`config.mk`:
```
export PLATFORM = ihp-sg13g2
export DESIGN_NAME = uc_multiciclo
export DESIGN_NICKNAME = d
export VERILOG_FILES = /design/src/rtl/uc_pkg.sv /design/src/rtl/uc_wait_counter.sv /design/src/rtl/uc_multiciclo.sv
export SDC_FILE = /design/constraint.sdc
export NUM_CORES = 1
export LEC_CHECK = 0
export BUFFER_PORTS_ARGS = -buffer_cell sg13g2_buf_2
export CORE_AREA = 20 20 120 123
export DETAILED_ROUTE_END_ITERATION = 10
export DIE_AREA = 0 0 140 143
export SLEW_MARGIN = 30
export SYNTH_ARGS = -nofsm -noshare
export SYNTH_HDL_FRONTEND = slang
export SYNTH_SLANG_ARGS = --single-unit
```
`constraint.sdc`:
```
create_clock -name clock -period 1.57 [get_ports clock]
set_input_delay 0.157 -clock clock [delete_from_list [all_inputs] [get_ports clock]]
set_output_delay 0.157 -clock clock [all_outputs]
set_load 0.005 [all_outputs]
```
`src/rtl/uc_pkg.sv`:
```
// Shared definitions for the multi-cycle control unit: opcodes, FSM states,
// instruction classes and the opcode -> class/static-select decoder.
package uc_pkg;

  typedef enum logic [2:0] {
    ST_FETCH   = 3'd0,
    ST_DECODE  = 3'd1,
    ST_EXEC    = 3'd2,
    ST_MEM     = 3'd3,
    ST_WB      = 3'd4,
    ST_WAIT_IN = 3'd5,
    ST_HALT    = 3'd6
  } state_t;

  // Classes capture only what the sequencer needs; datapath differences
  // inside a class live in the static selects.
  typedef enum logic [3:0] {
    CL_ALU, CL_MULDIV, CL_LOWO, CL_STWO, CL_JMP, CL_OUT,
    CL_IN, CL_JAL, CL_SCAN, CL_NOP, CL_HLT, CL_ILL
  } class_t;

  typedef struct packed {
    logic       onop;
    logic       mux_end;
    logic       select_d;
    logic       end_pc_or_reg;
    logic [1:0] ctrl_m5;
    logic [1:0] select_dado;
    logic [2:0] select_size;
  } sel_t;

  typedef struct packed {
    class_t cls;
    sel_t   sel;
  } dec_t;

  localparam logic [5:0] OP_ADC  = 6'h00, OP_ADCI  = 6'h01, OP_SUB   = 6'h02, OP_SUBI  = 6'h03;
  localparam logic [5:0] OP_AND  = 6'h04, OP_OR    = 6'h05, OP_NOT   = 6'h06, OP_LOWO  = 6'h07;
  localparam logic [5:0] OP_STWO = 6'h08, OP_LOI   = 6'h09, OP_MOV   = 6'h0A, OP_SLEL  = 6'h0B;
  localparam logic [5:0] OP_SRIL = 6'h0C, OP_SLET  = 6'h0D, OP_SGRT  = 6'h0E, OP_XOR   = 6'h0F;
  localparam logic [5:0] OP_NAND = 6'h10, OP_NOR   = 6'h11, OP_JUMP  = 6'h12, OP_JMPR  = 6'h13;
  localparam logic [5:0] OP_IN   = 6'h14, OP_OUT   = 6'h15, OP_NOP   = 6'h16, OP_HLT   = 6'h17;
  localparam logic [5:0] OP_BEQ  = 6'h18, OP_BNEQ  = 6'h19, OP_BLZ   = 6'h1A, OP_MULT  = 6'h1B;
  localparam logic [5:0] OP_MULTI= 6'h1C, OP_DIV   = 6'h1D, OP_DIVI  = 6'h1E, OP_MOD   = 6'h1F;
  localparam logic [5:0] OP_MODI = 6'h20, OP_SLETI = 6'h21, OP_SGRTI = 6'h22, OP_ANDI  = 6'h23;
  localparam logic [5:0] OP_ORI  = 6'h24, OP_JAL   = 6'h25, OP_BLT   = 6'h26, OP_BGRT  = 6'h27;
  localparam logic [5:0] OP_BEQI = 6'h28, OP_BNEQI = 6'h29, OP_BLTI  = 6'h2A, OP_BGRTI = 6'h2B;
  localparam logic [5:0] OP_SCAN = 6'h2C;

  // Unlisted selects stay 0 and mux_end defaults to 1.
  function automatic dec_t decode_op(input logic [5:0] op);
    dec_t d;
    d.cls = CL_ILL;
    d.sel = '0;
    d.sel.mux_end = 1'b1;
    case (op)
      OP_ADC, OP_SUB, OP_AND, OP_OR, OP_SLET, OP_SGRT, OP_XOR, OP_NAND, OP_NOR,
      OP_MULT, OP_DIV, OP_MOD: begin
        d.cls = (op == OP_MULT || op == OP_DIV || op == OP_MOD) ? CL_MULDIV : CL_ALU;
        d.sel.ctrl_m5 = 2'b10;
        d.sel.onop    = 1'b1;
      end
      OP_ADCI, OP_SUBI, OP_SLEL, OP_SRIL, OP_SLETI, OP_SGRTI, OP_ANDI, OP_ORI,
      OP_MULTI, OP_DIVI, OP_MODI: begin
        d.cls = (op == OP_MULTI || op == OP_DIVI || op == OP_MODI) ? CL_MULDIV : CL_ALU;
        d.sel.ctrl_m5  = 2'b01;
        d.sel.select_d = 1'b1;
        d.sel.onop     = 1'b1;
        if (op == OP_DIVI || op == OP_MODI) d.sel.select_size = 3'b001;
      end
      OP_NOT: begin
        d.cls = CL_ALU;
        d.sel.ctrl_m5 = 2'b01;
        d.sel.onop    = 1'b1;
      end
      OP_LOWO: begin
        d.cls = CL_LOWO;
        d.sel.ctrl_m5     = 2'b01;
        d.sel.select_dado = 2'b10;
        d.sel.select_d    = 1'b1;
        d.sel.onop        = 1'b1;
      end
      OP_STWO: begin
        d.cls = CL_STWO;
        d.sel.select_d = 1'b1;
        d.sel.onop     = 1'b1;
      end
      OP_LOI: begin
        d.cls = CL_ALU;
        d.sel.select_size = 3'b001;
        d.sel.select_dado = 2'b11;
      end
      OP_MOV: begin
        d.cls = CL_ALU;
        d.sel.ctrl_m5     = 2'b01;
        d.sel.select_dado = 2'b01;
      end
      OP_IN: begin
        d.cls = CL_IN;
        d.sel.select_size = 3'b011;
        d.sel.select_dado = 2'b11;
        d.sel.select_d    = 1'b1;
      end
      OP_JAL: begin
        d.cls = CL_JAL;
        d.sel.select_size = 3'b010;
        d.sel.select_dado = 2'b11;
        d.sel.mux_end     = 1'b0;
      end
      OP_BEQ, OP_BNEQ, OP_BLZ, OP_BLT, OP_BGRT: begin
        d.cls = CL_JMP;
        d.sel.onop    = 1'b1;
        d.sel.mux_end = 1'b0;
      end
      OP_BEQI, OP_BNEQI, OP_BLTI, OP_BGRTI: begin
        d.cls = CL_JMP;
        d.sel.onop        = 1'b1;
        d.sel.mux_end     = 1'b0;
        d.sel.select_size = 3'b100;
        d.sel.select_d    = 1'b1;
      end
      OP_JUMP: begin
        d.cls = CL_JMP;
        d.sel.mux_end = 1'b0;
      end
      OP_JMPR: begin
        d.cls = CL_JMP;
        d.sel.mux_end       = 1'b0;
        d.sel.end_pc_or_reg = 1'b1;
      end
      OP_OUT:  d.cls = CL_OUT;
      OP_NOP:  d.cls = CL_NOP;
      OP_HLT:  d.cls = CL_HLT;
      OP_SCAN: d.cls = CL_SCAN;
      default: d.cls = CL_ILL;
    endcase
    return d;
  endfunction

endpackage

```
`src/rtl/uc_wait_counter.sv`:
```
// Loadable down-counter that times multi-cycle states; saturates at zero.
module uc_wait_counter #(
  parameter int W = 3
) (
  input  logic         clk_i,
  input  logic         load_i,
  input  logic [W-1:0] load_val_i,
  output logic         done_o
);

  logic [W-1:0] cnt_q, cnt_d;

  // Load on state entry, otherwise count down and hold at zero.
  always_comb begin
    cnt_d = cnt_q;
    if (load_i)
      cnt_d = load_val_i;
    else if (cnt_q != '0)
      cnt_d = cnt_q - W'(1);
  end

  // Count register; reset comes in as a forced load from the parent.
  always_ff @(posedge clk_i) begin
    cnt_q <= cnt_d;
  end

  assign done_o = (cnt_q == '0);

endmodule

```
`src/rtl/uc_multiciclo.sv`:
```
// Multi-cycle control unit: sequences each instruction through
// FETCH/DECODE/EXEC/MEM/WB and drives datapath strobes and selects.
//
//   state      | meaning
//   FETCH      | wait IMEM_LAT cycles, load IR on the last
//   DECODE     | classify opcode, latch static selects
//   EXEC       | ALU / branch / out; MULDIV_LAT cycles for mult/div/mod
//   MEM        | DMEM_LAT cycles for lowo/stwo
//   WB         | register write (flag write for scan)
//   WAIT_IN    | hold until inValid, then ack
//   HALT       | sticky until reset
module uc_multiciclo
  import uc_pkg::*;
#(
  parameter int OPCODE_W   = 6,
  parameter int IMEM_LAT   = 1,
  parameter int DMEM_LAT   = 1,
  parameter int MULDIV_LAT = 4
) (
  input  logic                clock,
  input  logic                reset,
  input  logic [OPCODE_W-1:0] opcode,
  input  logic                inValid,
  output logic                inAck,
  output logic                irWrite,
  output logic                pcWrite,
  output logic                onWriteReg,
  output logic                writeDataMem,
  output logic                outputEnable,
  output logic                flagw,
  output logic                onskip,
  output logic                notOUT,
  output logic                onop,
  output logic                muxEnd,
  output logic                selectD,
  output logic                endPCorReg,
  output logic [1:0]          ctrlM5,
  output logic [1:0]          selectDado,
  output logic [2:0]          selectSize,
  output logic                HLT,
  output logic                illegal,
  output logic [2:0]          state
);

  localparam int MAX_ID  = (IMEM_LAT > DMEM_LAT) ? IMEM_LAT : DMEM_LAT;
  localparam int MAX_LAT = (MAX_ID > MULDIV_LAT) ? MAX_ID : MULDIV_LAT;
  localparam int CW      = $clog2(MAX_LAT) + 1;

  state_t         state_q, state_d;
  class_t         class_q;
  sel_t           sel_q;
  dec_t           dec;
  logic           cnt_load;
  logic [CW-1:0]  cnt_val;
  logic           cnt_done;

  assign dec = decode_op(6'(opcode));

  uc_wait_counter #(.W(CW)) u_wait (
    .clk_i      (clock),
    .load_i     (cnt_load),
    .load_val_i (cnt_val),
    .done_o     (cnt_done)
  );

  // State register plus per-instruction class/select latch taken in DECODE.
  always_ff @(posedge clock) begin
    if (reset) begin
      state_q <= ST_FETCH;
      class_q <= CL_NOP;
      sel_q   <= '0;
    end else begin
      state_q <= state_d;
      if (state_q == ST_DECODE) begin
        class_q <= dec.cls;
        sel_q   <= dec.sel;
      end
    end
  end

  // Next-state logic.
  always_comb begin
    state_d = state_q;
    case (state_q)
      ST_FETCH:  if (cnt_done) state_d = ST_DECODE;
      ST_DECODE: begin
        case (dec.cls)
          CL_HLT:         state_d = ST_HALT;
          CL_IN:          state_d = ST_WAIT_IN;
          CL_NOP, CL_ILL: state_d = ST_FETCH;
          default:        state_d = ST_EXEC;
        endcase
      end
      ST_EXEC: begin
        if (cnt_done) begin
          case (class_q)
            CL_JMP, CL_OUT:   state_d = ST_FETCH;
            CL_LOWO, CL_STWO: state_d = ST_MEM;
            default:          state_d = ST_WB;
          endcase
        end
      end
      ST_MEM:     if (cnt_done) state_d = (class_q == CL_STWO) ? ST_FETCH : ST_WB;
      ST_WB:      state_d = ST_FETCH;
      ST_WAIT_IN: if (inValid) state_d = ST_WB;
      ST_HALT:    state_d = ST_HALT;
      default:    state_d = ST_FETCH;
    endcase
  end

  // Wait-counter reload on every state entry; reset counts as entering FETCH.
  always_comb begin
    cnt_load = reset || (state_d != state_q);
    cnt_val  = '0;
    if (reset) begin
      cnt_val = CW'(IMEM_LAT - 1);
    end else begin
      case (state_d)
        ST_FETCH: cnt_val = CW'(IMEM_LAT - 1);
        ST_MEM:   cnt_val = CW'(DMEM_LAT - 1);
        ST_EXEC:  if (dec.cls == CL_MULDIV) cnt_val = CW'(MULDIV_LAT - 1);
        default:  cnt_val = '0;
      endcase
    end
  end

  // Phase-gated strobes; a cycle with reset high fires nothing.
  always_comb begin
    irWrite      = 1'b0;
    pcWrite      = 1'b0;
    onWriteReg   = 1'b0;
    writeDataMem = 1'b0;
    outputEnable = 1'b0;
    flagw        = 1'b0;
    onskip       = 1'b0;
    notOUT       = 1'b1;
    inAck        = 1'b0;
    HLT          = 1'b0;
    illegal      = 1'b0;
    if (!reset) begin
      case (state_q)
        ST_FETCH:  irWrite = cnt_done;
        ST_DECODE: begin
          pcWrite = (dec.cls == CL_NOP) || (dec.cls == CL_ILL);
          illegal = (dec.cls == CL_ILL);
        end
        ST_EXEC: begin
          if (cnt_done && class_q == CL_JMP) begin
            onskip  = 1'b1;
            pcWrite = 1'b1;
          end
          if (cnt_done && class_q == CL_OUT) begin
            outputEnable = 1'b1;
            notOUT       = 1'b0;
            pcWrite      = 1'b1;
          end
        end
        ST_MEM: begin
          if (cnt_done && class_q == CL_STWO) begin
            writeDataMem = 1'b1;
            pcWrite      = 1'b1;
          end
        end
        ST_WB: begin
          pcWrite    = 1'b1;
          flagw      = (class_q == CL_SCAN);
          onWriteReg = (class_q != CL_SCAN);
          onskip     = (class_q == CL_JAL);
        end
        ST_WAIT_IN: inAck = inValid;
        ST_HALT:    HLT = 1'b1;
        default:    ;
      endcase
    end
  end

  assign onop       = sel_q.onop;
  assign muxEnd     = sel_q.mux_end;
  assign selectD    = sel_q.select_d;
  assign endPCorReg = sel_q.end_pc_or_reg;
  assign ctrlM5     = sel_q.ctrl_m5;
  assign selectDado = sel_q.select_dado;
  assign selectSize = sel_q.select_size;
  assign state      = state_q;

endmodule

```
==> results of run 1 <==
## through the flow
stage / cells / cell area, sq um / hold WS [ns]
after floorplan: 289 / 3560 / 0.285
after global placement: 333 / 3870 / 0.293
after detailed placement: 333 / 3870 / 0.298
after CTS: 341 / 3960 / 0.261
after global routing: 341 / 3960 / 0.286
final: 341 / 3960 / 0.267
## cells in the mapped netlist, drive strengths merged (6+ instances only)
master	instances	area share
a21o	6	0.022
a21oi	25	0.066
a221oi	10	0.043
a22oi	10	0.032
and2	7	0.019
buf	22	0.066
dfrbpq	21	0.30
inv	14	0.022
nand2	11	0.024
nand2b	8	0.021
nand3	13	0.035
nand4	10	0.032
nor2	39	0.084
nor2b	13	0.040
nor3	9	0.024
nor4	6	0.022
o21ai	22	0.058
## worst reg2reg max path, stage delays in order (launching register included)
cell      delay (ns)
dfrbpq_1        0.28
buf_1           0.16
nor2b_1         0.21
a21oi_1         0.08
o21ai_1         0.06
a22oi_1         0.12
nor4_1          0.22
a21o_1          0.12
## worst paths after layout
kind | startpoint | endpoint | slack [ns]
max reg2reg | state[2]$_SDFF_PP0_ | u_wait.cnt_q[0]$_DFFE_PP_ | 0.21
max | state[1]$_SDFF_PP0_ | outputEnable | 0.15
min | reset | state[2]$_SDFF_PP0_ | 0.27
min reg2reg | onop$_SDFFE_PP0P_ | onop$_SDFFE_PP0P_ | 0.31
## flip-flops by register name, summed over array words and instances (netlist names)
| register | cells |
|---|---|
| muxEnd | 1 |
| selectDado | 2 |
| endPCorReg | 1 |
| class_q | 4 |
| selectSize | 3 |
| state | 3 |
| u_wait.cnt_q | 3 |
| selectD | 1 |
| ctrlM5 | 2 |
| onop | 1 |
## final cells by class
| type | instances | area [sq um] |
|---|---|---|
| fillers | 665 | 5850 |
| multi-input cells | 211 | 2080 |
| flip-flops and latches | 21 | 1030 |
| repair buffers | 66 | 541 |
| tie cells | 21 | 152 |
| inverters | 14 | 76.2 |
| clock buffers | 5 | 72.6 |
| clock inverters | 3 | 16.3 |
## metal layers
layer | vias to the layer above | global-route usage | share of wire
Metal5 | - | 0 | 0
Metal4 | 0 | 0.00433 | 0.060
Metal3 | 74 | 0.0833 | 0.43
Metal2 | 979 | 0.144 | 0.51
Metal1 | 1088 | - | -
## kinds of logic (layout without fill, tap and decap cells)
logic type / Yosys count / after routing / share of synthesized area
AOI/OAI and AO/OA: 73 / 73 / 0.222
xor gates and xnor gates: 5 / 5 / 0.0213
buffers and inverters: 36 / 88 / 0.0883
DFF: 21 / 21 / 0.301
muxes: 3 / 3 / 0.0160
other: 1 / 21 / 0.00213
and+or+nand+nor: 130 / 130 / 0.349
## where the power goes
part	internal, uW	switching, uW	total [uW]
logic	135	198	332
registers	776	27.1	803
clock network	123	124	247
==> key figures, run 1 <==
Die
  • Die ar.: roughly 20000 sq um
  • Well Taps: 0
  • Top-Level Pins: 34
  • Row count: 26
  • Die height: roughly 140 um
  • Die width: roughly 140 um
  • Core Footprint: just under 10000 sq um
  • Starting Density: 0.348

Pwr
  • Pwr Total: roughly 1400 uW
  • Maximum vdd drop: between 7000 and 8000 uV
  • Pwr dens: roughly 350 nW/um^2
  • LEAKAGE: roughly 0.37 uW

STA
  • Fin crit share: 0.907
  • Max_slew headroom: 0.913
  • Post-route setup TNS: 0 ns
  • Tmin final: ~1.4 ns
  • Max-fanout violation count: 0
  • Final hold vios: 0
  • Slew @ Worst Pin: 0.217 ns
  • # setup viols final: 0
  • RSZ-0062 raised after global routing: false
  • Fmax: 702 MHz
  • Skew final: approximately 0.0038 ns
  • Setup ws final: ~0.15 ns
  • Slew Viols, Final: 0

Setup path
  • Crit-path slowest cell: nor2b_1
  • Critical setup path kind: register to primary output
  • Max incr delay on CP: 0.23 ns
  • CP Depth: 6
  • Arrival time at the worst endpoint: around 1.3 ns
  • Cell Chain, Critical Path: buf_1, nor2b_1, nand3_1, or4_1, inv_1, buf_2
  • Cell family contributing the most delay on the critical path: simple AND/OR/NAND/NOR gates
  • CP Launch Type: register
  • Crit end category: primary output
  • WP buf/inv: 3
  • Cells on worst reg2reg path: 7
  • CP Max Fanout: 8
  • Data required, critical path: 1.41 ns

GRT
  • Tot GR Track Use: 0.0557
  • Largest net degree at the start of global routing: 9
  • First-pass GRT wire length: 13.0 mm
  • GRT overflow: 0
  • Vias in the first global route: 2179
  • Initial antenna violation count: 0

Synth
  • Mapped cell area: approximately 3400 sq um
  • Yosys warning total: 1
  • Synth unique cells: 34
  • Post-synth top flop: dfrbpq_1
  • Syn Inst Count: 269
  • Seq cells post-synth: 21
  • Mean area per synthesized cell: 12.7 sq um
  • Seq/Total Area, Yosys: 0.301

Drt
  • DR WL/cell: roughly 23 um
  • Vias/cell: ~6.3
  • WL Metal4: approximately 480 um
  • Total number of vias: ~2100
  • Router iterations before antenna repair: 4
  • Iter 0 DRT Violations: 179
  • DRT antenna net count: 0
  • Metal2 WL: ~4.1 mm
  • Final wirelength: between 8 and 9 mm
  • DRC Markers: 0
  • Metal3 wire length: roughly 3.4 mm

Outcome
  • Status: completed

Clocking
  • Worst-path clk slew: approximately 0.050 ns
  • CTS tree: built
  • Number of gates resized after CTS: 0
  • Root Driver: buf_4
  • CTS Buf Count: 5
  • Worst skew pair latency: roughly 0.19 ns
  • CTS Hold Buffers Added: 0
  • # clock sinks: 21
  • Setup Fix Bufs, Post-CTS: 0
  • Htree depth: 2
  • Clk buf depth: 2

Job
  • Maxcap violations: 0

Hold path
  • Hold crit path type: input port to register
  • Worst hold stages: 3

Finish
  • Most common cell after layout, fill and taps aside: nor2_1
  • Ratio of cells with drive above 1 in the final layout: 0.141
  • Nets: around 350
  • Diodes inserted: 0
  • Most frequent cells in the layout: 38 x nor2_1, 34 x buf_2, 32 x buf_1
  • Core Util, Final: 0.404
  • Layout area overhead: 16.1%

Placement
  • GPL Wtd Cong: 0.489
  • Pre-CTS WS: roughly 0.23 ns
  • I/O Buffers: 33
  • Post-DP HPWL: between 6 and 7 mm
Note: power is estimated with default switching activity, not from simulation.
==> inputs of run 2 (changes only) <==
CTS_CLUSTER_DIAMETER = 120   (was unset)
clock period = 1.5 ns   (was 1.57 ns; I/O delays follow)
==> key figures, run 2 (synthesis results as in run 1) <==
Pwr
  • Pwr dens: 363 nW/um^2 (was 349 nW/um^2)
  • Comb power frac: 0.243 (was 0.240)
  • Internal power: 1090 uW (was 1030 uW)
  • Reg power frac: 0.574 (was 0.581)
  • Pwr Total: 1460 uW (was 1380 uW)
  • Sw frac: 0.257 (was 0.252)
  • LEAKAGE: 0.366 uW (was 0.374 uW)
  • Switching Power: 376 uW (was 349 uW)
  • Clock Power Share: 0.183 (was 0.179)
  • Maximum vdd drop: 3080 uV (was 7380 uV)

Clocking
  • Worst-path clk slew: 0.05 ns (about the same)
  • Clk buf depth: 2 (unchanged)
  • Htree depth: 2 (unchanged)
  • CTS Hold Buffers Added: 0 (unchanged)
  • # clock sinks: 21 (unchanged)
  • CTS tree: built (unchanged)
  • Worst skew pair latency: 0.20 ns (was 0.19 ns)
  • CTS Buf Count: 5 (unchanged)
  • Root Driver: buf_4 (unchanged)

Finish
  • Top reg by flops: class_q (unchanged)
  • Layout area overhead: 18.2% (was 16.1%)
  • Multi-input gate area: 2080 sq um (unchanged)
  • Post-route insts no fill: 350 (was 341)
  • Most common cell after layout, fill and taps aside: buf_1 (was nor2_1)
  • Max reg flops: 4 (unchanged)
  • Diodes inserted: 0 (unchanged)
  • Most frequent cells in the layout: 40 x buf_1, 38 x nor2_1, 35 x buf_2 (was 38 x nor2_1, 34 x buf_2, 32 x buf_1)
  • # fillers: 683 (was 665)
  • Ratio of cells with drive above 1 in the final layout: 0.146 (was 0.141)
  • Register Area: 1030 sq um (about the same)
  • Nets: 358 (was 349)

STA
  • Final hold vios: 0 (unchanged)
  • RSZ-0062 raised after global routing: false (unchanged)
  • Slew @ Worst Pin: 0.226 ns (was 0.217 ns)
  • Fmax: 732 MHz
  • Skew final: 0.00942 ns (was 0.00377 ns)
  • # setup viols final: 0 (unchanged)
  • Post-route setup TNS: 0 ns (unchanged)
  • Max_slew headroom: 0.910 (was 0.913)
  • Tmin final: between 1 and 1.5 ns
  • Setup ws final: 0.135 ns (was 0.146 ns)
  • Hold WS: 0.266 ns (was 0.267 ns)
  • Slew Viols, Final: 0 (unchanged)
  • Max-fanout violation count: 0 (unchanged)
  • Fin crit share: 0.910

GRT
  • Largest net degree at the start of global routing: 9 (unchanged)
  • Vias in the first global route: 2216 (was 2179)
  • Initial antenna violation count: 0 (unchanged)
  • Tot GR Track Use: 0.0573 (was 0.0557)
  • First-pass GRT wire length: 13.2 mm (was 13.0 mm)
  • GRT overflow: 0 (unchanged)

Setup path
  • Crit end category: primary output (unchanged)
  • Cell Chain, Critical Path: nor4_2, buf_1, nand3_1, or4_1, inv_1, buf_2 (was buf_1, nor2b_1, nand3_1, or4_1, inv_1, buf_2)
  • Arrival time at the worst endpoint: 1.22 ns (was 1.27 ns)
  • CP Launch Type: register (unchanged)
  • Data required, critical path: 1.35 ns (was 1.41 ns)
  • Crit-path slowest cell: dfrbpq_2 (was nor2b_1)
  • Critical setup path kind: register to primary output (unchanged)
  • Worst R2R Setup Slack: 0.19 ns (was 0.21 ns)
  • CP Max Fanout: 7 (was 8)
  • Max incr delay on CP: 0.23 ns (about the same)

Drt
  • DRC Markers: 0 (unchanged)
  • Vias/cell: 6.21 (was 6.28)
  • Final wirelength: 8.22 mm (was 8.01 mm)
  • WL Metal4: 351 um (was 477 um)
  • Metal2 WL: 4.37 mm (was 4.09 mm)
  • DR WL/cell: 23.5 um (about the same)
  • DRT antenna net count: 0 (unchanged)
  • Metal3 wire length: 3.50 mm (was 3.44 mm)
  • Iter 0 DRT Violations: 155 (was 179)
  • Router iterations before antenna repair: 4 (unchanged)
  • Total number of vias: 2172 (was 2141)

Job
  • Maxcap violations: 0 (unchanged)

Die
  • Row count: 26 (unchanged)
  • Die height: 143 um (unchanged)
  • Starting Density: 0.348 (unchanged)
  • Well Taps: 0 (unchanged)
  • Top-Level Pins: 34 (unchanged)
  • Core Footprint: 9810 sq um (unchanged)
  • Die width: 140 um (unchanged)
  • Die ar.: 20000 sq um (unchanged)

Placement
  • Placed Cells: 342 (was 333)
  • GPL Wtd Cong: 0.497 (was 0.489)
  • I/O Buffers: 33 (unchanged)
  • Pre-CTS WS: 0.220 ns (was 0.231 ns)
  • Post-DP HPWL: 6.60 mm (was 6.52 mm)

Hold path
  • Hold crit path type: input port to register (unchanged)

Outcome
  • Status: completed (unchanged)
-- run 2: worst max-delay path, delay by kind of cell (launching register included) --
family / cells / cell delay [ns]
buf+inv: 3 / 0.26
flops: 1 / 0.23
simple gates: 3 / 0.53
-- run 2: metrics by stage --
stage          utilization  area (sq um)
6_report             0.411          4030
3_5_place_dp         0.402          3940
2_1_floorplan            -          3560
5_1_grt              0.411          4030
3_3_place_gp         0.402          3940
4_1_cts              0.411          4030
-- run 2: final timing paths --
kind,start,endpoint,depth (start not counted)
max,state[2]$_SDFF_PP0_,outputEnable,6
max reg2reg,state[1]$_SDFF_PP0_,u_wait.cnt_q[2]$_SDFFCE_PP0P_,7
min reg2reg,ctrlM5[1]$_SDFFE_PP0P_,ctrlM5[1]$_SDFFE_PP0P_,2
min,reset,state[2]$_SDFF_PP0_,3
-- run 2: metal layers --
| metal | GRT usage | vias up | part of all wire |
|---|---|---|---|
| Metal5 | 0 | - | 0 |
| Metal4 | 0 | 0 | 0.043 |
| Metal3 | 0.0863 | 62 | 0.43 |
| Metal2 | 0.152 | 999 | 0.53 |
| Metal1 | - | 1111 | - |
-- run 2: what timing repair did --
action	CTS	global route
setup buffers	0	0
endpoints found under the setup margin	0	3
gates resized for setup	0	2
-- run 2: power by group through the flow --
| stage | Sequential (uW) | Combinational, uW | Clock, uW |
|---|---|---|---|
| global route | 843 | 398 | 301 |
| finish | 839 | 356 | 268 |
| detailed placement | 848 | 352 | 0 |
| floorplan | 842 | 241 | 0 |
| global placement | 847 | 352 | 0 |
| CTS | 839 | 356 | 277 |
-- run 2: area by class of cell --
| type | count | area share |
|---|---|---|
| multi-input cells | 211 | 0.515 |
| flip-flops and latches | 21 | 0.256 |
| repair buffers | 75 | 0.151 |
| tie cells | 21 | 0.0378 |
| inverters | 14 | 0.0193 |
| clock buffers | 5 | 0.0180 |
| clock inverters | 3 | 0.00405 |
==> inputs of run 3 (changes only) <==
CORE_AREA = 20 20 122 125   (was 20 20 120 123)
DIE_AREA = 0 0 142 145   (was 0 0 140 143)
SLEW_MARGIN = unset   (was 30)
SYNTH_HIERARCHICAL = 1   (was unset)
==> key figures, run 3 <==
Outcome
  • Status: completed (unchanged)

STA
  • Hold WS: 0.234 ns (was 0.266 ns)
  • Tmin final: 1.47 ns (was 1.37 ns)
  • Fmax: 679 MHz (was 732 MHz)
  • Setup ws final: 0.0264 ns (was 0.135 ns)
  • Slew Viols, Final: 0 (unchanged)
  • Max_slew headroom: 0.892 (was 0.910)
  • Slew @ Worst Pin: 0.270 ns (was 0.226 ns)
  • Final hold vios: 0 (unchanged)
  • Skew final: 0.0124 ns (was 0.00942 ns)
  • Max-fanout violation count: 0 (unchanged)
  • Fin crit share: 0.982 (was 0.910)
  • # setup viols final: 0 (unchanged)

Pwr
  • Internal power: 1480 uW (was 1090 uW)
  • Pwr dens: 552 nW/um^2 (was 363 nW/um^2)
  • Reg power frac: 0.484 (was 0.574)
  • Maximum vdd drop: 4700 uV (was 3080 uV)
  • Comb power frac: 0.390 (was 0.243)
  • LEAKAGE: 0.404 uW (was 0.366 uW)
  • Sw frac: 0.336 (was 0.257)
  • Switching Power: 746 uW (was 376 uW)
  • Clock Power Share: 0.126 (was 0.183)

Synth
  • Yosys warning total: 4 (was 1)
  • Top cells by count, synth: 29 x o21ai_1, 26 x a21oi_1, 23 x nor2_1 (was 38 x nor2_1, 25 x a21oi_1, 22 x o21ai_1)
  • Yosys top cell by area: dfrbpq_1 (unchanged)
  • Synth unique cells: 35 (was 34)
  • Post-synth top flop: dfrbpq_1 (unchanged)
  • Mean area per synthesized cell: 13.2 sq um (was 12.7 sq um)
  • Area contributors post-synth: dfrbpq_1 29%, o21ai_1 7.4%, a21oi_1 6.7% (was dfrbpq_1 30%, nor2_1 8.1%, a21oi_1 6.6%)
  • Most common cell in the netlist: o21ai_1 (was nor2_1)
  • Mapped cell area: 3530 sq um (was 3410 sq um)
  • Syn Inst Count: 267 (was 269)
  • Seq cells post-synth: 21 (unchanged)
  • Post-synth top area share: 0.291 (was 0.301)
  • Seq/Total Area, Yosys: 0.291 (was 0.301)

Setup path
  • CP Launch Type: register (unchanged)
  • Crit end category: register (was primary output)
  • Arrival time at the worst endpoint: 1.55 ns (was 1.22 ns)
  • Data required, critical path: 1.58 ns (was 1.35 ns)
  • CP Max Fanout: 6 (was 7)
  • Worst R2R Setup Slack: 0.03 ns (was 0.19 ns)
  • Critical setup path kind: register to register (was register to primary output)

Finish
  • Nets: 346 (was 358)
  • Diodes inserted: 0 (unchanged)
  • Most frequent cells in the layout: 34 x buf_2, 32 x buf_1, 29 x o21ai_1 (was 40 x buf_1, 38 x nor2_1, 35 x buf_2)
  • Post-route cell area: 4030 sq um (about the same)
  • Layout area overhead: 14.0% (was 18.2%)
  • Most common cell after layout, fill and taps aside: buf_2 (was buf_1)
  • Ratio of cells with drive above 1 in the final layout: 0.169 (was 0.146)
  • Max reg flops: 4 (unchanged)
  • Top reg by flops: class_q (unchanged)

Die
  • Row count: 27 (was 26)
  • Core Footprint: 10400 sq um (was 9810 sq um)
  • Well Taps: 0 (unchanged)
  • Top-Level Pins: 34 (unchanged)
  • Die height: 145 um (was 143 um)
  • Die width: 142 um (was 140 um)
  • Die ar.: 20600 sq um (was 20000 sq um)
  • Starting Density: 0.340 (was 0.348)

Clocking
  • CTS tree: built (unchanged)
  • # clock sinks: 21 (unchanged)
  • Clk buf depth: 2 (unchanged)
  • CTS Buf Count: 5 (unchanged)
  • Root Driver: buf_4 (unchanged)
  • CTS Hold Buffers Added: 0 (unchanged)
  • Worst skew pair latency: 0.20 ns (about the same)
  • Worst-path clk slew: 0.05 ns (about the same)
  • Htree depth: 2 (unchanged)

GRT
  • Largest net degree at the start of global routing: 9 (unchanged)
  • First-pass GRT wire length: 12.3 mm (was 13.2 mm)
  • Vias in the first global route: 2001 (was 2216)
  • GRT overflow: 0 (unchanged)
  • Tot GR Track Use: 0.0515 (was 0.0573)
  • Initial antenna violation count: 0 (unchanged)

Drt
  • DRT antenna net count: 0 (unchanged)
  • Total number of vias: 2049 (was 2172)
  • DRC Markers: 0 (unchanged)
  • Iter 0 DRT Violations: 68 (was 155)
  • DR WL/cell: 23.5 um (about the same)
  • Final wirelength: 7.95 mm (was 8.22 mm)
  • Router iterations before antenna repair: 4 (unchanged)
  • Vias/cell: 6.06 (was 6.21)

Job
  • Maxcap violations: 0 (unchanged)

Placement
  • GPL Wtd Cong: 0.484 (was 0.497)
  • Placement Cell Area: 3890 sq um (was 3940 sq um)
  • I/O Buffers: 33 (unchanged)
  • Pre-CTS WS: 0.113 ns (was 0.220 ns)
  • Post-DP HPWL: 6.22 mm (was 6.60 mm)

Hold path
  • Hold crit path type: input port to register (unchanged)
-- run 3: timing repair --
action / 4_1_cts / 5_1_grt
setup buffers: 1 / 4
pin swaps: 1 / 3
resized for setup: 0 / 1
endpoints found under the setup margin: 1 / 6
-- run 3: path summary, 6_finish.rpt --
kind / start / to / depth (start not counted)
setup / recovery: u_wait/cnt_q[1]$_DFFE_PP_ / u_wait/cnt_q[0]$_DFFE_PP_ / 11
hold / removal: reset / class_q[3]$_SDFFE_PP1P_ / 3
setup reg to reg: u_wait/cnt_q[1]$_DFFE_PP_ / u_wait/cnt_q[0]$_DFFE_PP_ / 11
hold reg to reg: muxEnd$_SDFFE_PP0P_ / muxEnd$_SDFFE_PP0P_ / 2
-- run 3: metal layers --
layer / wire length, um / global-route usage / vias to the layer above
Metal1: - / - / 1077
Metal5: 0 / 0 / -
Metal2: 4440 / 0.133 / 930
Metal4: 130 / 0 / 0
Metal3: 3380 / 0.0793 / 42
-- run 3: kinds of logic after synthesis --
kind of cell           Yosys count  share of synthesized area
AO/OA/AOI/OAI                   85                      0.248
XOR/XNOR                         5                     0.0205
buffers and inverters           34                      0.101
flip-flops                      21                      0.291
multiplexers                     2                     0.0103
other                            3                    0.00616
AND/OR/NAND/NOR                117                      0.323
-- run 3: metrics by stage --
step / power [uW] / cells / util / setup TNS [ns]
floorplan: 1650 / 286 / - / 0
CTS: 2200 / 334 / 0.384 / 0
global route: 2360 / 338 / 0.388 / -0.0391
global placement: 1900 / 325 / 0.375 / 0
finish: 2220 / 338 / 0.388 / 0
detailed placement: 1910 / 325 / 0.375 / 0
-- run 3: area by class of cell --
cell class | instances | area [sq um]
Clock buffer | 5 | 72.6
Clock inverter | 3 | 16.3
Fill cell | 705 | 6360
Inverter | 11 | 61.7
Multi-Input combinational cell | 209 | 2140
Sequential cell | 21 | 1030
Tie cell | 22 | 160
Timing Repair Buffer | 67 | 555
-- run 3: power groups by stage --
stage               combinational, uW  sequential [uW]  clock [uW]
floorplan                         584             1060           0
global placement                  818             1080           0
detailed placement                829             1080           0
CTS                               835             1070         289
global route                      958             1090         309
finish                            867             1080         280
-- run 3: critical path: stages (launching register included) --
cell and delay, ns:
dfrbpq_1 0.23, nor3_2 0.13, nand3b_1 0.18, buf_1 0.11
buf_1 0.06, a221oi_1 0.08, a21o_1 0.11, nand2b_1 0.09
nand3b_1 0.09, buf_4 0.12, nor3_2 0.04, a21o_1 0.11
